This run uses the IHP SG13G2 PDK with a modified .lib file. The gates' delay, capacitance and power values were changed, so the results differ from those of the original IHP SG13G2. The other PDK files (.lef, .gds, wire RC) are unchanged.

==> config.mk <==
export PLATFORM = ihp-sg13g2
export DESIGN_NAME = pldata_ram_arb_flat
export DESIGN_NICKNAME = d
export VERILOG_FILES = /design/src/rtl/pldata_ram_arb_if.sv /design/src/rtl/pldata_ram_arb.sv /design/src/flat_wrapper.sv
export SDC_FILE = /design/constraint.sdc
export NUM_CORES = 1
export LEC_CHECK = 0
export ABC_CLOCK_PERIOD_IN_PS = 1200
export BUFFER_PORTS_ARGS = -buffer_cell sg13g2_buf_2
export CORE_MARGIN = 20
export CORE_UTILIZATION = 48
export CTS_BUF_LIST = sg13g2_buf_4 sg13g2_buf_8 sg13g2_buf_16
export DETAILED_ROUTE_END_ITERATION = 16
export LIB_FILES = /design/modified/sg13g2_stdcell_typ_1p20V_25C.lib
export PLACE_DENSITY = 0.82
export SETUP_SLACK_MARGIN = 0.02
export SLEW_MARGIN = 20
export SYNTH_ARGS = -nofsm -noshare
export SYNTH_HDL_FRONTEND = slang
export SYNTH_SLANG_ARGS = --single-unit
==> constraint.sdc <==
create_clock -name clk -period 1.2 [get_ports clk]
set_input_delay 0.06 -clock clk [delete_from_list [all_inputs] [get_ports clk]]
set_output_delay 0.06 -clock clk [all_outputs]
set_load 0.005 [all_outputs]
==> src/rtl/pldata_ram_arb_if.sv <==
// Beat, RAM-write, buffer-handshake and status bundle of the pldata RAM arbiter.
// master = beat sources / PS side, slave = arbiter.
interface pldata_ram_arb_if;
    logic        adc_valid_in;
    logic [31:0] adc_data_in;
    logic        adc_last_in;
    logic        gen_valid_in;
    logic [31:0] gen_data_in;
    logic        gen_last_in;
    logic        adc_ready_o;
    logic        gen_ready_o;
    logic        ram_wr_o;
    logic [9:0]  ram_addr_o;
    logic [31:0] ram_data_o;
    logic        bank_done_o;
    logic        bank_idx_o;
    logic [1:0]  buf_ack_in;
    logic        overflow_o;
    logic        busy_o;

    modport master (
        output adc_valid_in, adc_data_in, adc_last_in,
        output gen_valid_in, gen_data_in, gen_last_in,
        output buf_ack_in,
        input  adc_ready_o, gen_ready_o, ram_wr_o, ram_addr_o, ram_data_o,
        input  bank_done_o, bank_idx_o, overflow_o, busy_o
    );

    modport slave (
        input  adc_valid_in, adc_data_in, adc_last_in,
        input  gen_valid_in, gen_data_in, gen_last_in,
        input  buf_ack_in,
        output adc_ready_o, gen_ready_o, ram_wr_o, ram_addr_o, ram_data_o,
        output bank_done_o, bank_idx_o, overflow_o, busy_o
    );
endinterface

==> src/rtl/pldata_ram_arb.sv <==
// Ping-pong pldata RAM writer arbitrating ADC vs generator beats; write lands 1 cycle after accept.
// ADC beats seen while not ready are dropped (sticky overflow); generator port needs PLDATA_ARB_TESTGEN_EN.
module pldata_ram_arb #(
    parameter int BANK_WORDS = 128
) (
    input  logic            clk,
    input  logic            rst_n,
    pldata_ram_arb_if.slave bus
);
    localparam int WW = $clog2(BANK_WORDS);
`ifdef PLDATA_ARB_TESTGEN_EN
    localparam bit GEN_EN = 1'b1;
`else
    localparam bit GEN_EN = 1'b0;
`endif

    typedef enum logic [1:0] {IDLE, OWN_ADC, OWN_GEN, WAIT_BUF} state_t;

    state_t          state_q, state_d, ret_q, ret_d, after_fill;
    logic            bank_q, bank_d;
    logic [WW-1:0]   cnt_q, cnt_d;
    logic [1:0]      full_q, full_d;
    logic            wr_q, wr_d, done_q, done_d, idx_q, idx_d, ovf_q, ovf_d;
    logic [9:0]      addr_q, addr_d;
    logic [31:0]     data_q, data_d;

    logic            adc_rdy, gen_rdy, adc_acc, gen_acc, acc, beat_last, bank_end;
    logic [31:0]     beat_dat;

    // Readies are forced low while reset is asserted so every output reads 0.
    assign adc_rdy   = rst_n && (state_q == IDLE || state_q == OWN_ADC);
    assign gen_rdy   = rst_n && GEN_EN &&
                       ((state_q == IDLE && !bus.adc_valid_in) || state_q == OWN_GEN);
    assign adc_acc   = bus.adc_valid_in && adc_rdy;
    assign gen_acc   = bus.gen_valid_in && gen_rdy;
    assign acc       = adc_acc || gen_acc;
    assign beat_last = adc_acc ? bus.adc_last_in : bus.gen_last_in;
    assign beat_dat  = adc_acc ? bus.adc_data_in : bus.gen_data_in;
    assign bank_end  = acc && (beat_last || cnt_q == WW'(BANK_WORDS - 1));

    always_comb begin
        state_d    = state_q;
        ret_d      = ret_q;
        bank_d     = bank_q;
        cnt_d      = cnt_q;
        after_fill = IDLE;
        // Ack is applied before the completion set so a coinciding set wins.
        full_d     = full_q & ~bus.buf_ack_in;
        wr_d       = acc;
        addr_d     = addr_q;
        data_d     = data_q;
        done_d     = 1'b0;
        idx_d      = idx_q;
        ovf_d      = ovf_q | (bus.adc_valid_in & ~adc_rdy);
        if (acc) begin
            addr_d  = 10'({bank_q, cnt_q, 2'b00});
            data_d  = beat_dat;
            cnt_d   = cnt_q + WW'(1);
            state_d = adc_acc ? OWN_ADC : OWN_GEN;
            if (bank_end) begin
                done_d         = 1'b1;
                idx_d          = bank_q;
                full_d[bank_q] = 1'b1;
                bank_d         = ~bank_q;
                cnt_d          = '0;
                after_fill     = beat_last ? IDLE : (adc_acc ? OWN_ADC : OWN_GEN);
                state_d        = after_fill;
                if (full_q[~bank_q]) begin
                    state_d = WAIT_BUF;
                    ret_d   = after_fill;
                end
            end
        end else if (state_q == WAIT_BUF && !full_q[bank_q]) begin
            state_d = ret_q;
        end
    end

    always_ff @(posedge clk or negedge rst_n) begin
        if (!rst_n) begin
            state_q <= IDLE;
            ret_q   <= IDLE;
            bank_q  <= 1'b0;
            cnt_q   <= '0;
            full_q  <= 2'b00;
            wr_q    <= 1'b0;
            addr_q  <= '0;
            data_q  <= '0;
            done_q  <= 1'b0;
            idx_q   <= 1'b0;
            ovf_q   <= 1'b0;
        end else begin
            state_q <= state_d;
            ret_q   <= ret_d;
            bank_q  <= bank_d;
            cnt_q   <= cnt_d;
            full_q  <= full_d;
            wr_q    <= wr_d;
            addr_q  <= addr_d;
            data_q  <= data_d;
            done_q  <= done_d;
            idx_q   <= idx_d;
            ovf_q   <= ovf_d;
        end
    end

    assign bus.adc_ready_o = adc_rdy;
    assign bus.gen_ready_o = gen_rdy;
    assign bus.ram_wr_o    = wr_q;
    assign bus.ram_addr_o  = addr_q;
    assign bus.ram_data_o  = data_q;
    assign bus.bank_done_o = done_q;
    assign bus.bank_idx_o  = idx_q;
    assign bus.overflow_o  = ovf_q;
    assign bus.busy_o      = (state_q != IDLE);
endmodule

==> src/flat_wrapper.sv <==
// flat-port wrapper written by rule: the top's interface ports become plain ports
module pldata_ram_arb_flat 
#(
    parameter int BANK_WORDS = 128
)
  (clk, rst_n, bus_adc_valid_in, bus_adc_data_in, bus_adc_last_in, bus_gen_valid_in, bus_gen_data_in, bus_gen_last_in, bus_buf_ack_in, bus_adc_ready_o, bus_gen_ready_o, bus_ram_wr_o, bus_ram_addr_o, bus_ram_data_o, bus_bank_done_o, bus_bank_idx_o, bus_overflow_o, bus_busy_o);
  pldata_ram_arb_if bus_i ();
  input  logic clk;
  input  logic rst_n;
  input wire logic [$bits(bus_i.adc_valid_in)-1:0] bus_adc_valid_in;
  input wire logic [$bits(bus_i.adc_data_in)-1:0] bus_adc_data_in;
  input wire logic [$bits(bus_i.adc_last_in)-1:0] bus_adc_last_in;
  input wire logic [$bits(bus_i.gen_valid_in)-1:0] bus_gen_valid_in;
  input wire logic [$bits(bus_i.gen_data_in)-1:0] bus_gen_data_in;
  input wire logic [$bits(bus_i.gen_last_in)-1:0] bus_gen_last_in;
  input wire logic [$bits(bus_i.buf_ack_in)-1:0] bus_buf_ack_in;
  output wire logic [$bits(bus_i.adc_ready_o)-1:0] bus_adc_ready_o;
  output wire logic [$bits(bus_i.gen_ready_o)-1:0] bus_gen_ready_o;
  output wire logic [$bits(bus_i.ram_wr_o)-1:0] bus_ram_wr_o;
  output wire logic [$bits(bus_i.ram_addr_o)-1:0] bus_ram_addr_o;
  output wire logic [$bits(bus_i.ram_data_o)-1:0] bus_ram_data_o;
  output wire logic [$bits(bus_i.bank_done_o)-1:0] bus_bank_done_o;
  output wire logic [$bits(bus_i.bank_idx_o)-1:0] bus_bank_idx_o;
  output wire logic [$bits(bus_i.overflow_o)-1:0] bus_overflow_o;
  output wire logic [$bits(bus_i.busy_o)-1:0] bus_busy_o;
  assign bus_i.adc_valid_in = bus_adc_valid_in;
  assign bus_i.adc_data_in = bus_adc_data_in;
  assign bus_i.adc_last_in = bus_adc_last_in;
  assign bus_i.gen_valid_in = bus_gen_valid_in;
  assign bus_i.gen_data_in = bus_gen_data_in;
  assign bus_i.gen_last_in = bus_gen_last_in;
  assign bus_i.buf_ack_in = bus_buf_ack_in;
  assign bus_adc_ready_o = bus_i.adc_ready_o;
  assign bus_gen_ready_o = bus_i.gen_ready_o;
  assign bus_ram_wr_o = bus_i.ram_wr_o;
  assign bus_ram_addr_o = bus_i.ram_addr_o;
  assign bus_ram_data_o = bus_i.ram_data_o;
  assign bus_bank_done_o = bus_i.bank_done_o;
  assign bus_bank_idx_o = bus_i.bank_idx_o;
  assign bus_overflow_o = bus_i.overflow_o;
  assign bus_busy_o = bus_i.busy_o;
  pldata_ram_arb #(.BANK_WORDS(BANK_WORDS)) u_core (.clk(clk), .rst_n(rst_n), .bus(bus_i));
endmodule
==> ihp-sg13g2_excerpts/config.mk <==
# Excerpt of ihp-sg13g2/config.mk
# The design's config.mk overrides what is set with ?=.
export DONT_USE_CELLS += \
sg13g2_lgcp_1 \
sg13g2_sighold \
sg13g2_slgcp_1 \
sg13g2_dfrbp_2
export CORE_MARGIN ?= 17.5
export PLACE_DENSITY ?= 0.65
export MIN_ROUTING_LAYER    ?= Metal2
export MAX_ROUTING_LAYER    ?= Metal5
==> ihp-sg13g2_excerpts/tech.lef <==
# Excerpt of ihp-sg13g2/lef/sg13g2_tech.lef
LAYER Metal2
  TYPE ROUTING ;
  DIRECTION VERTICAL ;
  PITCH 0.48 ;
  WIDTH 0.20 ;
END Metal2
LAYER Metal3
  TYPE ROUTING ;
  DIRECTION HORIZONTAL ;
  PITCH 0.42 ;
  WIDTH 0.20 ;
END Metal3
LAYER Metal4
  TYPE ROUTING ;
  DIRECTION VERTICAL ;
  PITCH 0.48 ;
  WIDTH 0.20 ;
END Metal4
LAYER Metal5
  TYPE ROUTING ;
  DIRECTION HORIZONTAL ;
  PITCH 0.42 ;
  WIDTH 0.20 ;
END Metal5
# Excerpt of ihp-sg13g2/lef/sg13g2_stdcell.lef
SITE CoreSite
  CLASS CORE ;
  SIZE 0.48 BY 3.78 ;
END CoreSite
==> ihp-sg13g2_excerpts/setRC.tcl <==
# Excerpt of ihp-sg13g2/setRC.tcl
# kohm/um and pF/um, for estimates until the routed wires are extracted.
set_layer_rc -layer Metal2 -resistance 2.53519E-03 -capacitance 1.69121E-04
set_layer_rc -layer Metal3 -resistance 1.54329E-03 -capacitance 1.82832E-04
set_layer_rc -layer Metal4 -resistance 6.31424E-04 -capacitance 1.66454E-04
set_layer_rc -layer Metal5 -resistance 6.84051E-04 -capacitance 8.57431E-05
set_wire_rc -signal -resistance 2.07259E-03 -capacitance 1.73072E-04
set_wire_rc -clock -resistance 2.48603E-03 -capacitance 1.44812E-04
==> ihp-sg13g2_excerpts/modified/cells.lib <==
/* modified .lib (not the original values) */
/* An excerpt, not the whole library; the values are the modified ones that the flow read. Cells:
   for some kinds of gate, the type with the most instances after synthesis of run 1. Some cells of
   the worst setup path after synthesis of run 1 are included. Delay tables are given for some arcs
   of that path, cut to the rows and columns near its slews and loads. Where several tables fit an
   arc's edges, the slowest sets its delay; tables that set no delay on this path are left out.
   Further tables are examples, with their first few index points only. Everything else is left out.
   */
/* /design/modified/sg13g2_stdcell_typ_1p20V_25C.lib (modified) */
library (sg13g2_stdcell_typ_1p20V_25C) {
  delay_model : table_lookup;
  capacitive_load_unit (1,pf);
  leakage_power_unit : "1pW";
  time_unit : "1ns";
  voltage_unit : "1V";
  input_threshold_pct_fall : 50;
  input_threshold_pct_rise : 50;
  nom_voltage : 1.2;
  output_threshold_pct_fall : 50;
  output_threshold_pct_rise : 50;
  slew_lower_threshold_pct_fall : 20;
  slew_lower_threshold_pct_rise : 20;
  slew_upper_threshold_pct_fall : 80;
  slew_upper_threshold_pct_rise : 80;
  power_lut_template (POWER_7x7ds1) {
    variable_1 : input_transition_time;
    variable_2 : total_output_net_capacitance;
  }
  lu_table_template (TIMING_DELAY_7x7ds1) {
    variable_1 : input_net_transition;
    variable_2 : total_output_net_capacitance;
  }
  power_lut_template (passive_POWER_7x1ds1) {
    variable_1 : input_transition_time;
  }
  cell (sg13g2_a21oi_1) {
    area : 9.072;
    cell_leakage_power : 122.49;
    pin (Y) {
      direction : "output";
      function : "!((A1*A2)+B1)";
    }
    pin (A1) {
      direction : "input";
      capacitance : 0.00298378;
    }
    pin (A2) {
      direction : "input";
      capacitance : 0.003019;
    }
    pin (B1) {
      direction : "input";
      capacitance : 0.00284951;
    }
  }
  cell (sg13g2_a21oi_2) {
    area : 14.5152;
    pin (Y) {
      direction : "output";
      function : "!((A1*A2)+B1)";
      timing () {
        related_pin : "A1";
        timing_sense : negative_unate;
        timing_type : combinational;
        cell_fall (TIMING_DELAY_7x7ds1) {
          index_1 ("0.0186, 0.0966");
          index_2 ("0.001, 0.0468, 0.078");
          values ( \
            "0.0288756, 0.106903, 0.15826", \
            "0.0509791, 0.140528, 0.192254" \
          );
        }
      }
    }
    pin (A1) {
      direction : "input";
      capacitance : 0.00575491;
    }
    pin (A2) {
      direction : "input";
      capacitance : 0.00601948;
    }
    pin (B1) {
      direction : "input";
      capacitance : 0.00558371;
    }
  }
  cell (sg13g2_and4_1) {
    area : 14.5152;
    cell_leakage_power : 173.176;
    pin (X) {
      direction : "output";
      function : "(A*B*C*D)";
      timing () {
        related_pin : "C";
        timing_sense : positive_unate;
        timing_type : combinational;
        cell_rise (TIMING_DELAY_7x7ds1) {
          index_1 ("0.0966, 0.174");
          index_2 ("0.001, 0.0234, 0.039");
          values ( \
            "0.191862, 0.289562, 0.342726", \
            "0.217106, 0.316149, 0.369457" \
          );
        }
      }
    }
    pin (A) {
      direction : "input";
      capacitance : 0.00267784;
    }
    pin (B) {
      direction : "input";
      capacitance : 0.00282024;
    }
    pin (C) {
      direction : "input";
      capacitance : 0.00281504;
    }
    pin (D) {
      direction : "input";
      capacitance : 0.00282404;
    }
  }
  cell (sg13g2_buf_8) {
    area : 23.5872;
    cell_leakage_power : 588.787;
    pin (X) {
      direction : "output";
      function : "A";
      timing () {
        related_pin : "A";
        timing_sense : positive_unate;
        timing_type : combinational;
        cell_rise (TIMING_DELAY_7x7ds1) {
          index_1 ("0.0186, 0.0966, 0.174");
          index_2 ("0.001, 0.1872");
          values ( \
            "0.0687206, 0.158315", \
            "0.115225, 0.206265", \
            "0.145479, 0.238935" \
          );
        }
      }
    }
    pin (A) {
      direction : "input";
      capacitance : 0.0109642;
    }
  }
  cell (sg13g2_dfrbpq_1) {
    area : 48.9888;
    cell_leakage_power : 505.411;
    pin (Q) {
      direction : "output";
      function : "IQ";
      timing () {
        related_pin : "CLK";
        timing_sense : non_unate;
        timing_type : rising_edge;
        cell_rise (TIMING_DELAY_7x7ds1) {
          index_1 ("0.0186, 0.0966");
          index_2 ("0.0234, 0.039");
          values ( \
            "0.194969, 0.233087", \
            "0.228538, 0.266758" \
          );
        }
      }
    }
    pin (CLK) {
      direction : "input";
      capacitance : 0.00307434;
      internal_power () {
        rise_power (passive_POWER_7x1ds1) {
          index_1 ("0.0186, 0.0966, 0.174");
          values ( \
            "0.00872697, 0.0084218, 0.00844265" \
          );
        }
      }
    }
    pin (D) {
      direction : "input";
      capacitance : 0.00157578;
    }
    pin (RESET_B) {
      direction : "input";
      capacitance : 0.00564619;
    }
    ff (IQ,IQN) {
      clear : "RESET_B'";
      clocked_on : "CLK";
      next_state : "D";
    }
  }
  cell (sg13g2_inv_1) {
    area : 5.4432;
    cell_leakage_power : 86.9444;
    pin (Y) {
      direction : "output";
      function : "!(A)";
      timing () {
        related_pin : "A";
        timing_sense : negative_unate;
        timing_type : combinational;
        cell_rise (TIMING_DELAY_7x7ds1) {
          index_1 ("0.0186, 0.0966");
          index_2 ("0.001, 0.0234");
          values ( \
            "0.0238551, 0.0984804", \
            "0.0462067, 0.14776" \
          );
        }
      }
    }
    pin (A) {
      direction : "input";
      capacitance : 0.0030395;
    }
  }
  cell (sg13g2_mux2_1) {
    area : 18.144;
    cell_leakage_power : 369.509;
    pin (X) {
      direction : "output";
      function : "(!S*A0)+(S*A1)";
      timing () {
        related_pin : "S";
        timing_sense : negative_unate;
        timing_type : combinational;
        when : "(A0 * !A1)";
        cell_fall (TIMING_DELAY_7x7ds1) {
          index_1 ("0.0966, 0.174, 0.3294");
          index_2 ("0.001, 0.0234");
          values ( \
            "0.134154, 0.185638", \
            "0.150747, 0.202139", \
            "0.17455, 0.226015" \
          );
        }
      }
      internal_power () {
        related_pin : "S";
        rise_power (POWER_7x7ds1) {
          index_1 ("0.0186, 0.0966");
          index_2 ("0.001, 0.0234");
          values ( \
            "0.00635374, 0.00662016", \
            "0.0062898, 0.00654271" \
          );
        }
      }
    }
    pin (A0) {
      direction : "input";
      capacitance : 0.00316983;
    }
    pin (A1) {
      direction : "input";
      capacitance : 0.00328846;
    }
    pin (S) {
      direction : "input";
      capacitance : 0.00575735;
    }
  }
  cell (sg13g2_nand2_1) {
    area : 7.2576;
    cell_leakage_power : 69.8712;
    pin (Y) {
      direction : "output";
      function : "!(A*B)";
      timing () {
        related_pin : "A";
        timing_sense : negative_unate;
        timing_type : combinational;
        cell_rise (TIMING_DELAY_7x7ds1) {
          index_1 ("0.0186, 0.0966, 0.174");
          index_2 ("0.001, 0.0234");
          values ( \
            "0.0240811, 0.0920719", \
            "0.0463279, 0.137284", \
            "0.0574301, 0.173106" \
          );
        }
      }
    }
    pin (A) {
      direction : "input";
      capacitance : 0.00409802;
    }
    pin (B) {
      direction : "input";
      capacitance : 0.00422893;
    }
  }
  cell (sg13g2_nor2_2) {
    area : 10.8864;
    pin (Y) {
      direction : "output";
      function : "!(A+B)";
      timing () {
        related_pin : "B";
        timing_sense : negative_unate;
        timing_type : combinational;
        cell_rise (TIMING_DELAY_7x7ds1) {
          index_1 ("0.0186, 0.0966, 0.174");
          index_2 ("0.001, 0.0234");
          values ( \
            "0.0419322, 0.134078", \
            "0.0696396, 0.179877", \
            "0.0838971, 0.218178" \
          );
        }
      }
    }
    pin (A) {
      direction : "input";
      capacitance : 0.00649972;
    }
    pin (B) {
      direction : "input";
      capacitance : 0.00627684;
    }
  }
  cell (sg13g2_nor2b_1) {
    area : 9.072;
    cell_leakage_power : 108.114;
    pin (Y) {
      direction : "output";
      function : "!(A+!B_N)";
    }
    pin (A) {
      direction : "input";
      capacitance : 0.0032743;
    }
    pin (B_N) {
      direction : "input";
      capacitance : 0.00253784;
    }
  }
  cell (sg13g2_o21ai_1) {
    area : 9.072;
    cell_leakage_power : 183.628;
    pin (Y) {
      direction : "output";
      function : "!((A1+A2)*B1)";
      timing () {
        related_pin : "A1";
        timing_sense : negative_unate;
        timing_type : combinational;
        cell_rise (TIMING_DELAY_7x7ds1) {
          index_1 ("0.0186, 0.0966, 0.174");
          index_2 ("0.001, 0.0234, 0.039");
          values ( \
            "0.0594889, 0.199028, 0.294576", \
            "0.08486, 0.227868, 0.323668", \
            "0.101357, 0.252551, 0.348701" \
          );
        }
      }
      internal_power () {
        related_pin : "B1";
        rise_power (POWER_7x7ds1) {
          index_1 ("0.0186, 0.0966");
          index_2 ("0.001, 0.0234");
          values ( \
            "0.00112199, 0.00146223", \
            "0.00102038, 0.00130586" \
          );
        }
      }
    }
    pin (A1) {
      direction : "input";
      capacitance : 0.00418072;
    }
    pin (A2) {
      direction : "input";
      capacitance : 0.00414234;
    }
    pin (B1) {
      direction : "input";
      capacitance : 0.00397994;
    }
  }
  cell (sg13g2_or2_2) {
    area : 10.8864;
    cell_leakage_power : 195.018;
    pin (X) {
      direction : "output";
      function : "(A+B)";
      timing () {
        related_pin : "A";
        timing_sense : positive_unate;
        timing_type : combinational;
        cell_rise (TIMING_DELAY_7x7ds1) {
          index_1 ("0.0186, 0.0966");
          index_2 ("0.001, 0.0468");
          values ( \
            "0.0572566, 0.118841", \
            "0.0929849, 0.15523" \
          );
        }
      }
    }
    pin (A) {
      direction : "input";
      capacitance : 0.00297187;
    }
    pin (B) {
      direction : "input";
      capacitance : 0.00276319;
    }
  }
  cell (sg13g2_tielo) {
    area : 7.2576;
    cell_leakage_power : 70.5746;
    pin (L_LO) {
      direction : "output";
      function : "0";
    }
  }
  cell (sg13g2_xnor2_1) {
    area : 14.5152;
    cell_leakage_power : 151.918;
    pin (Y) {
      direction : "output";
      function : "!(A^B)";
      timing () {
        related_pin : "A";
        timing_sense : non_unate;
        timing_type : combinational;
        cell_rise (TIMING_DELAY_7x7ds1) {
          index_1 ("0.0186, 0.0966");
          index_2 ("0.001, 0.0234");
          values ( \
            "0.0473246, 0.162181", \
            "0.0712859, 0.190167" \
          );
        }
      }
    }
    pin (A) {
      direction : "input";
      capacitance : 0.00590288;
    }
    pin (B) {
      direction : "input";
      capacitance : 0.00534273;
    }
  }
}
Results with the modified .lib:
== Cells and area after synthesis of run 1, for the excerpt's cell types ==
{| class="wikitable"
|+ Instances and area
! cell type !! count !! area of all instances (um^2)
|-
| dfrbpq_1 || 57 || 2792.4
|-
| mux2_1 || 40 || 725.8
|-
| o21ai_1 || 13 || 117.9
|-
| nand2_1 || 12 || 87.1
|-
| a21oi_1 || 8 || 72.6
|-
| inv_1 || 5 || 27.2
|-
| buf_8 || 4 || 94.3
|-
| nor2b_1 || 4 || 36.3
|-
| a21oi_2 || 1 || 14.5
|-
| and4_1 || 1 || 14.5
|-
| xnor2_1 || 1 || 14.5
|-
| nor2_2 || 1 || 10.9
|-
| or2_2 || 1 || 10.9
|-
| tielo || 1 || 7.3
|-
| types not in the excerpt (18) || 27 || 313.9
|-
| all cells || 176 || 4340.0
|}

== Worst setup path after synthesis of run 1, arc by arc ==
OpenSTA, ideal clock, no wires.

* Path kind: register to register
* Launch clock arrival: 0.0000 ns

{| class="wikitable"
|+ Arcs
! cell type !! timing arc !! edges !! input slew (ns) !! fanout !! load capacitance (pF) !! cell delay (ns)
|-
| dfrbpq_1 || CLK -> Q || rise -> rise || 0.0000 || 7 || 0.0284 || 0.1992
|-
| and4_1 || C -> X || rise -> rise || 0.1085 || 3 || 0.0130 || 0.2481
|-
| a21oi_2 || A1 -> Y || rise -> fall || 0.0908 || 3 || 0.0142 || 0.0750
|-
| nor2_2 || B -> Y || fall -> rise || 0.0566 || 5 || 0.0184 || 0.1338
|-
| mux2_1 || S -> X || rise -> fall || 0.1311 || 1 || 0.0016 || 0.1429
|}

* Arrival time: 0.7990 ns
* Required time: 1.0948 ns
* Setup slack: 0.2958 ns

Results with the modified .lib:
==> impl_metrics.env, run 1 <==
export IMPL_status="finished, violations left"
export IMPL_violations="fanout limit, setup timing"
export IMPL_grt_usage_pct=9.31
export IMPL_syn_inst=176
export IMPL_syn_avg_cell_area_um2=24.7
export IMPL_post_dp_hpwl_mm=6.34
export IMPL_wl_mm=12.5
export IMPL_synthToLayoutAreaGrowth_pct=53.9
export IMPL_p_int_mw=3.98
export IMPL_port_buffers=83
export IMPL_grt_pass1_wl_mm=17.5
export IMPL_fin_crit_ns=1.21
export IMPL_drtAntennaViolNets=0
export IMPL_vias_per_cell=6.24
export IMPL_setup_slack_ns=-0.0137
export IMPL_fillers=251
export IMPL_rsz0062_at_grt="yes"
export IMPL_dp_cells=276
export IMPL_drv_slew=0
export IMPL_metal4_usage_pct=0.997
export IMPL_period_share_pct=101
export IMPL_die_x_um=135
export IMPL_drv_cap=0
export IMPL_start_kind="flip-flop"
export IMPL_required_ns=1.14
export IMPL_yosys_warnings=1
export IMPL_holdCritPathClass="primary input to flip-flop"
export IMPL_drc=0
export IMPL_fin_cells=348
export IMPL_end_kind="output port"
export IMPL_switching_share_pct=29.1
export IMPL_grt_max_degree=17
export IMPL_nWellTaps=0
export IMPL_n_antenna_cell=0
export IMPL_combPwrFrac_pct=14.2
export IMPL_r2r_setup_slack_ns=0.07
export IMPL_clockRootBuffer="buf_4"
export IMPL_wl_per_cell_um=36.0
export IMPL_critPathArrivalTime_ns=1.15
export IMPL_holdWs_ns=0.0419
export IMPL_worst_pin_slew_ns=0.499
export IMPL_cts_tree="done"
export IMPL_vdd_drop_max_mv=4.49
export IMPL_hold_viol=0
export IMPL_fmax_ghz=0.824
export IMPL_first_pass_iters=4
export IMPL_skew_ns=0.00970
export IMPL_metal2_usage_pct=25.6
export IMPL_htreeDepth=4
export IMPL_die_y_um=135
export IMPL_clockPowerShare_pct=37.0
export IMPL_cts_buffers_inserted=17
export IMPL_net_switching_power_mw=1.63
export IMPL_relSlewSlack_pct=80.1
export IMPL_start_util_pct=50.6
export IMPL_worstSetupPathType="flip-flop to output port"
export IMPL_antenna_found_initial=0
export IMPL_fin_nets=415
export IMPL_synth_yosys_seq_area_share_pct=64.3
export IMPL_io_pins=121
export IMPL_seqPwrFrac_pct=48.8
export IMPL_drv_fanout=1
export IMPL_cp_max_fo=3
export IMPL_final_cell_mix="90 x buf_2, 56 x dfrbpq_1, 42 x dlygate4sd3_1"
export IMPL_cts_sinks=57
export IMPL_setup_viol=1
export IMPL_synth_seq_cells=57
export IMPL_place_congestion=0.475
export IMPL_core_region_area_um2=8580
export IMPL_dieArea_um2=18200
export IMPL_place_area_um2=5120
export IMPL_synth_cell_types=32
export IMPL_use_metal3_pct=12.5
export IMPL_leakage_nw=224
export IMPL_power_mw=5.62
export IMPL_rows=24
export IMPL_busiest_layer="Metal2"
export IMPL_drive_gt1_share_pct=34.5
export IMPL_cts_buffer_depth=2
export IMPL_design_area_um2=6680
export IMPL_clk_pin_slew_ns=0.05
export IMPL_vias=2172
export IMPL_grt_pass1_vias=2189
export IMPL_clk_latency_ns=0.66
export IMPL_p_per_area_nw_per_um2=841
export IMPL_grt_overflow_total=0
export IMPL_drt_iter0_markers=160
export IMPL_syn_cell_area_um2=4340
export IMPL_final_common_cell="buf_2"
per-layer routing:
layer   wire length, µm  up-vias
Metal5                8        -
Metal4              999        2
Metal3             4940      111
Metal2             6570     1069
Metal1                -      990
worst max-delay path: stages, from the launching register on:
cell	delay [ns]
dfrbpq_2	0.18
buf_8	0.10
nor2b_2	0.09
buf_2	0.13
power by group through the flow:
stage	Sequential [mW]	Clock [mW]	Combinational (mW)
after CTS	2.71	2.03	0.737
after global placement	2.70	0	0.645
after detailed placement	2.72	0	0.663
final	2.74	2.08	0.798
after floorplan	2.68	0	0.338
after global routing	2.77	2.17	0.875
flip-flops by register name, indices dropped and copies added, names as in the netlist, 2 cells and up:
| name | cells |
|---|---|
| u_core.cnt_q | 7 |
| u_core.bus.ram_data_o | 32 |
| u_core.bus.ram_addr_o | 8 |
| u_core.state_q | 2 |
| u_core.full_q | 2 |
repair_timing:
| item | in CTS | in global routing |
|---|---|---|
| resized for setup | 5 | 6 |
| endpoints found under the hold margin | 67 | 0 |
| gates cloned | 0 | 0 |
| setup buffers | 2 | 4 |
| hold buffers | 42 | 0 |
| pin swaps | 1 | 1 |
| setup endpoints to repair | 2 | 18 |
logic make-up (layout without fill, tap and decap cells):
family	count (synthesis)	count (layout)	synth area share (%)
multiplexers	40	40	16.7
AND/OR/NAND/NOR	36	36	7.82
AO/OA/AOI/OAI	25	25	5.56
buffers and inverters	16	186	5.06
flip-flops	57	57	64.3
XOR/XNOR	1	1	0.334
other	1	3	0.167
layout make-up:
type | instances | area, µm² | share of cell area [%]
Tie cell | 3 | 21.8 | 0.326
Clock inverter | 7 | 38.1 | 0.570
Multi-Input combinational cell | 102 | 1340 | 20.0
Inverter | 6 | 34.5 | 0.516
Timing Repair Buffer | 156 | 1720 | 25.7
Sequential cell | 57 | 2790 | 41.8
Clock buffer | 17 | 740 | 11.1
synthesized netlist by cell type (all sizes together):
library cell  instances  area, µm²
a21o                  2       25.4
a21oi                 9       87.1
nor3                  4       50.8
nor2                  2       18.1
dfrbpq               57       2790
and3                  1       12.7
o21ai                13        118
tielo                 1       7.26
or2                   2       20.0
nand3                 2       18.1
xnor2                 1       14.5
and2                  1       9.07
nor2b                 4       36.3
nand2b                3       27.2
nand2                12       87.1
nor4                  2       21.8
mux2                 40        726
buf                  10        185
inv                   6       34.5
nand3b                1       12.7
nand4                 1       10.9
a22oi                 1       10.8
and4                  1       14.5
through the flow:
step | setup TNS [ns] | setup slack [ns] | utilization [%]
final | -0.0137 | -0.0137 | 77.9
after global placement | 0 | 0.0792 | 59.7
after CTS | -0.000400 | -0.000400 | 77.2
after floorplan | 0 | 0.296 | -
after detailed placement | 0 | 0.0556 | 59.7
after global routing | -0.0606 | -0.0532 | 77.9
worst paths after layout:
check,start,endpoint,cells after the start
worst min register to register,u_core.bus.ram_addr_o[9]$_DFFE_PN0P_,u_core.bus.ram_addr_o[9]$_DFFE_PN0P_,2
min in group asynchronous,rst_n,u_core.bus.ram_addr_o[2]$_DFFE_PN0P_,4
worst min-delay path,bus_buf_ack_in[1],u_core.full_q[1]$_DFF_PN0_,4
worst max register to register,u_core.state_q[1]$_DFFE_PN0P_,u_core.cnt_q[1]$_DFFE_PN0P_,6
max in group asynchronous,rst_n,u_core.bus.ram_data_o[15]$_DFFE_PN0P_,5
worst max-delay path,u_core.state_q[1]$_DFFE_PN0P_,bus_adc_ready_o,3
No activity file was read; power rests on OpenSTA's default activity.
==> inputs of run 2 (changes only) <==
--- a/config.mk
+++ b/config.mk
@@ -14,6 +14,7 @@
 export LIB_FILES = /design/modified/sg13g2_stdcell_typ_1p20V_25C.lib
 export PLACE_DENSITY = 0.82
 export SETUP_SLACK_MARGIN = 0.02
+export SKIP_LAST_GASP = 1
 export SLEW_MARGIN = 20
 export SYNTH_ARGS = -nofsm -noshare
 export SYNTH_HDL_FRONTEND = slang
Results with the modified .lib:
==> impl_metrics.env, run 2 (synthesized netlist as in run 1, its figures left out) <==
export IMPL_status="finished, violations left"
export IMPL_violations="fanout limit, setup timing"
export IMPL_relSlewSlack_pct=80.2
export IMPL_required_ns=1.14
export IMPL_final_common_cell="buf_2"
export IMPL_synthToLayoutAreaGrowth_pct=54.1
export IMPL_holdCritPathClass="primary input to flip-flop"
export IMPL_grt_pass1_vias=2261
export IMPL_rsz0062_at_grt="yes"
export IMPL_largest_register_ffs=32
export IMPL_htreeDepth=4
export IMPL_fin_crit_ns=1.21
export IMPL_cts_buffers_inserted=17
export IMPL_max_stage_delay_ns=0.18
export IMPL_vias=2211
export IMPL_hold_viol=0
export IMPL_die_x_um=135
export IMPL_grt_overflow_total=0
export IMPL_clockPowerShare_pct=36.9
export IMPL_r2r_cells=5
export IMPL_path_cells="buf_8, nor2b_2, buf_2"
export IMPL_drtAntennaViolNets=0
export IMPL_skew_ns=0.00842
export IMPL_net_switching_power_mw=1.67
export IMPL_cp_startpoint="u_core.state_q[1]$_DFFE_PN0P_"
export IMPL_dieArea_um2=18200
export IMPL_place_congestion=0.475
export IMPL_switching_share_pct=29.6
export IMPL_end_kind="output port"
export IMPL_drive_gt1_share_pct=34.5
export IMPL_start_kind="flip-flop"
export IMPL_fin_nets=415
export IMPL_grt_pass1_wl_mm=18.3
export IMPL_n_antenna_cell=0
export IMPL_seqPwrFrac_pct=48.6
export IMPL_hold_path_cell_count=4
export IMPL_vdd_drop_max_mv=13.7
export IMPL_leakage_nw=223
export IMPL_p_per_area_nw_per_um2=846
export IMPL_grt_max_degree=17
export IMPL_rows=24
export IMPL_critPathArrivalTime_ns=1.15
export IMPL_drc=0
export IMPL_post_dp_hpwl_mm=6.34
export IMPL_drv_cap=0
export IMPL_fin_setup_tns_ns=-0.00908
export IMPL_rr_endpoint="u_core.bus.ram_data_o[1]$_DFFE_PN0P_"
export IMPL_final_cell_mix="90 x buf_2, 56 x dfrbpq_1, 42 x dlygate4sd3_1"
export IMPL_post_route_util_pct=78.0
export IMPL_grt_usage_pct=9.82
export IMPL_fmax_ghz=0.827
export IMPL_die_y_um=135
export IMPL_first_pass_iters=4
export IMPL_period_share_pct=101
export IMPL_clockRootBuffer="buf_4"
export IMPL_core_region_area_um2=8580
export IMPL_slowest_stage="dfrbpq_2"
export IMPL_setup_viol=1
export IMPL_p_int_mw=3.98
export IMPL_wl_mm=13.0
export IMPL_cts_sinks=57
export IMPL_cp_endpoint="bus_adc_ready_o"
export IMPL_cts_tree="done"
export IMPL_cts_buffer_depth=2
export IMPL_clk_pin_slew_ns=0.05
export IMPL_io_pins=121
export IMPL_vias_per_cell=6.35
export IMPL_wl_per_cell_um=37.3
export IMPL_combPwrFrac_pct=14.5
export IMPL_seq_area_um2=2790
export IMPL_worstSetupPathType="flip-flop to output port"
export IMPL_holdWs_ns=0.0430
export IMPL_cp_max_fo=3
export IMPL_power_mw=5.66
export IMPL_r2r_setup_slack_ns=0.01
export IMPL_antenna_found_initial=0
export IMPL_fillers=258
export IMPL_drv_fanout=1
export IMPL_drt_iter0_markers=178
export IMPL_start_util_pct=50.6
export IMPL_min_from="bus_buf_ack_in[1]"
export IMPL_drv_slew=0
export IMPL_setup_slack_ns=-0.00908
export IMPL_nWellTaps=0
export IMPL_port_buffers=83
export IMPL_clk_latency_ns=0.66
export IMPL_multi_input_area_um2=1330
export IMPL_worst_pin_slew_ns=0.497
export IMPL_regToRegStartpoint="u_core.state_q[1]$_DFFE_PN0P_"
==> run 2: changes by cell type in the layout (fill, tap and decap cells not counted) <==
cell	previous run	this run
buf_1	21	20
buf_8	2	3
nor3_2	3	2
nor3_1	1	2
==> run 2: cell type report <==
cell class | count | share of cell area (%)
tie | 3 | 0.325
clock inverter | 7 | 0.570
timing repair buffer | 156 | 25.9
multi-input combinational | 102 | 19.9
clock buffer | 17 | 11.1
inverter | 6 | 0.515
sequential | 57 | 41.8
==> run 2: what timing repair did <==
action,in CTS,in global routing
hold buffers,42,0
setup buffers,2,4
pin swaps,1,1
hold endpoints to repair,67,0
gates resized for setup,4,6
endpoints found under the setup margin,2,26
==> run 2: worst max-delay path: cells and delay by family (launching register included) <==
kind / cells / cell delay [ns]
DFF: 1 / 0.18
and+or+nand+nor: 1 / 0.09
buffers and inverters: 2 / 0.23
==> run 2: metal layers <==
metal | vias to the layer above | share of wire [%] | wire length, µm | track usage, %
Metal1 | 997 | - | - | -
Metal4 | 4 | 8.0 | 1030 | 1.73
Metal3 | 135 | 39 | 5030 | 13.2
Metal2 | 1075 | 53 | 6890 | 26.3
Metal5 | - | 0.19 | 24 | 0
==> run 2: power groups by stage <==
| stage | registers [mW] | clock network [mW] | logic, mW |
|---|---|---|---|
| global route | 2.78 | 2.19 | 0.890 |
| CTS | 2.71 | 2.03 | 0.737 |
| global placement | 2.70 | 0 | 0.645 |
| detailed placement | 2.72 | 0 | 0.663 |
| floorplan | 2.68 | 0 | 0.338 |
| finish | 2.75 | 2.09 | 0.819 |
==> run 2: worst min path at each step <==
stage | endpoint
after floorplan | u_core.state_q[0]$_DFFE_PN0P_
after global placement | u_core.ret_q[0]$_DFFE_PN0P_
after detailed placement | u_core.bus.ram_data_o[26]$_DFFE_PN0P_
after CTS | u_core.bus.ram_data_o[20]$_DFFE_PN0P_
after global routing | u_core.bus.ram_data_o[2]$_DFFE_PN0P_
final | u_core.full_q[1]$_DFF_PN0_
==> run 2: through the flow <==
stage | instance area, µm² | std cells | setup WS, ns
detailed placement | 5120 | 276 | 0.0556
finish | 6690 | 348 | -0.00908
CTS | 6620 | 344 | -0.000400
global placement | 5120 | 276 | 0.0792
floorplan | 4350 | 178 | 0.296
global route | 6690 | 348 | -0.0494
==> inputs of run 3 (changes only) <==
--- a/config.mk
+++ b/config.mk
@@ -13,7 +13,7 @@
 export DETAILED_ROUTE_END_ITERATION = 16
 export LIB_FILES = /design/modified/sg13g2_stdcell_typ_1p20V_25C.lib
 export PLACE_DENSITY = 0.82
-export SETUP_SLACK_MARGIN = 0.02
+export SETUP_SLACK_MARGIN = 0.15
 export SKIP_LAST_GASP = 1
 export SLEW_MARGIN = 20
 export SYNTH_ARGS = -nofsm -noshare
Results with the modified .lib:
==> impl_metrics.env, run 3 (synthesized netlist as in run 1, its figures left out) <==
export IMPL_status="finished, violations left"
export IMPL_violations="fanout limit, setup timing"
export IMPL_post_dp_hpwl_mm=6.34
export IMPL_htreeDepth=4
export IMPL_drv_cap=0
export IMPL_setup_viol=33
export IMPL_nWellTaps=0
export IMPL_skew_ns=0.00451
export IMPL_dp_cells=276
export IMPL_start_kind="flip-flop"
export IMPL_period_share_pct=108
export IMPL_final_cell_mix="82 x buf_2, 43 x dlygate4sd3_1, 40 x mux2_1"
export IMPL_n_antenna_cell=0
export IMPL_grt_max_degree=17
export IMPL_cts_tree="done"
export IMPL_drtAntennaViolNets=0
export IMPL_grt_usage_pct=9.66
export IMPL_clockPowerShare_pct=35.9
export IMPL_antenna_found_initial=0
export IMPL_leakage_nw=197
export IMPL_seqPwrFrac_pct=47.8
export IMPL_die_x_um=135
export IMPL_critPathArrivalTime_ns=1.83
export IMPL_cts_sinks=57
export IMPL_max_stage_delay_ns=0.26
export IMPL_fin_crit_ns=1.30
export IMPL_synthToLayoutAreaGrowth_pct=66.4
export IMPL_clk_pin_slew_ns=0.05
export IMPL_place_congestion=0.475
export IMPL_cts_buffers_inserted=17
export IMPL_cts_buffer_depth=2
export IMPL_start_util_pct=50.6
export IMPL_drive_gt1_share_pct=46.8
export IMPL_relSlewSlack_pct=80.4
export IMPL_p_per_area_nw_per_um2=822
export IMPL_holdCritPathClass="primary input to flip-flop"
export IMPL_core_region_area_um2=8580
export IMPL_worst_pin_slew_ns=0.491
export IMPL_final_common_cell="buf_2"
export IMPL_first_pass_iters=4
export IMPL_path_cells="buf_1, nand3b_1, buf_8, nor4_1, a21oi_1, o21ai_1"
export IMPL_grt_pass1_vias=2205
export IMPL_net_switching_power_mw=1.85
export IMPL_io_pins=121
export IMPL_clockRootBuffer="buf_4"
export IMPL_power_mw=5.94
export IMPL_grt_pass1_wl_mm=18.1
export IMPL_wl_per_cell_um=42.5
export IMPL_worstSetupPathType="flip-flop to flip-flop"
export IMPL_rows=24
export IMPL_combPwrFrac_pct=16.4
export IMPL_switching_share_pct=31.2
export IMPL_wl_mm=15.3
export IMPL_drv_fanout=1
export IMPL_fin_nets=428
export IMPL_port_buffers=83
export IMPL_vias_per_cell=6.68
export IMPL_required_ns=1.73
export IMPL_slowest_stage="nand3b_1"
export IMPL_vdd_drop_max_mv=12.2
export IMPL_rsz0062_at_grt="yes"
export IMPL_end_kind="flip-flop"
export IMPL_vias=2411
export IMPL_fin_cells=361
export IMPL_p_int_mw=4.09
export IMPL_die_y_um=135
export IMPL_grt_overflow_total=0
export IMPL_drt_iter0_markers=291
export IMPL_drv_slew=0
export IMPL_dieArea_um2=18200
export IMPL_drc=0
export IMPL_largest_register_ffs=32
export IMPL_clk_latency_ns=0.65
export IMPL_cp_max_fo=5
export IMPL_setup_slack_ns=-0.0997
export IMPL_hold_viol=0
export IMPL_fmax_ghz=0.769
run 3: timing repair:
item / 4_1_cts / 5_1_grt
pin swaps: 5 / 8
hold buffers: 42 / 1
endpoints found under the hold margin: 65 / 1
endpoints found under the setup margin: 27 / 87
setup buffers: 7 / 11
resized for setup: 19 / 70
run 3: layout make-up:
type,count,area [µm²]
Clock buffer,17,740
Fill cell,207,1360
Timing Repair Buffer,169,2150
Multi-Input combinational cell,102,1380
Sequential cell,57,2850
Tie cell,3,21.8
Clock inverter,7,38.1
Inverter,6,47.2
run 3: worst max-delay path: cells and delay by family (launching register included):
kind / cells / cell delay, ns
simple gates: 2 / 0.50
buf+inv: 2 / 0.31
flops: 1 / 0.19
compound gates: 2 / 0.18
run 3: power by group through the flow:
stage / Clock (mW) / Sequential (mW) / Combinational [mW]
global placement: 0 / 2.70 / 0.645
finish: 2.13 / 2.84 / 0.971
detailed placement: 0 / 2.72 / 0.663
floorplan: 0 / 2.68 / 0.338
global route: 2.22 / 2.87 / 1.04
CTS: 2.03 / 2.71 / 0.755
run 3: stage by stage:
step	hold slack, ns	TNS (ns)	setup slack (ns)	utilization, %	area (µm²)
3_3_place_gp	0.232	0	0.0792	59.7	5120
5_1_grt	0.0325	-3.68	-0.184	84.2	7220
3_5_place_dp	0.243	0	0.0556	59.7	5120
6_report	0.0519	-0.761	-0.0997	84.2	7220
2_1_floorplan	0.118	0	0.296	-	4350
4_1_cts	0.0284	0	0.00271	78.5	6730
run 3: metal layers:
layer	wire (µm)	global-route usage, %	vias to the layer above
Metal4	1630	0.787	6
Metal2	7750	27.0	1210
Metal5	33	0	-
Metal3	5930	12.8	168
Metal1	-	-	1027
run 3: worst paths after layout:
| path | startpoint | endpoint | slack, ns | cells after the start |
|---|---|---|---|---|
| max reg2reg | u_core.state_q[1]$_DFFE_PN0P_ | u_core.cnt_q[6]$_DFFE_PN0P_ | -0.1 | 6 |
| max in group asynchronous | rst_n | u_core.bus.ram_data_o[1]$_DFFE_PN0P_ | 0.16 | 5 |
| min in group asynchronous | rst_n | u_core.bus.overflow_o$_DFF_PN0_ | 0.22 | 4 |
| max | u_core.state_q[1]$_DFFE_PN0P_ | u_core.cnt_q[6]$_DFFE_PN0P_ | -0.1 | 6 |
| min | bus_buf_ack_in[1] | u_core.full_q[1]$_DFF_PN0_ | 0.05 | 4 |
| min reg2reg | u_core.ret_q[0]$_DFFE_PN0P_ | u_core.ret_q[0]$_DFFE_PN0P_ | 0.26 | 2 |
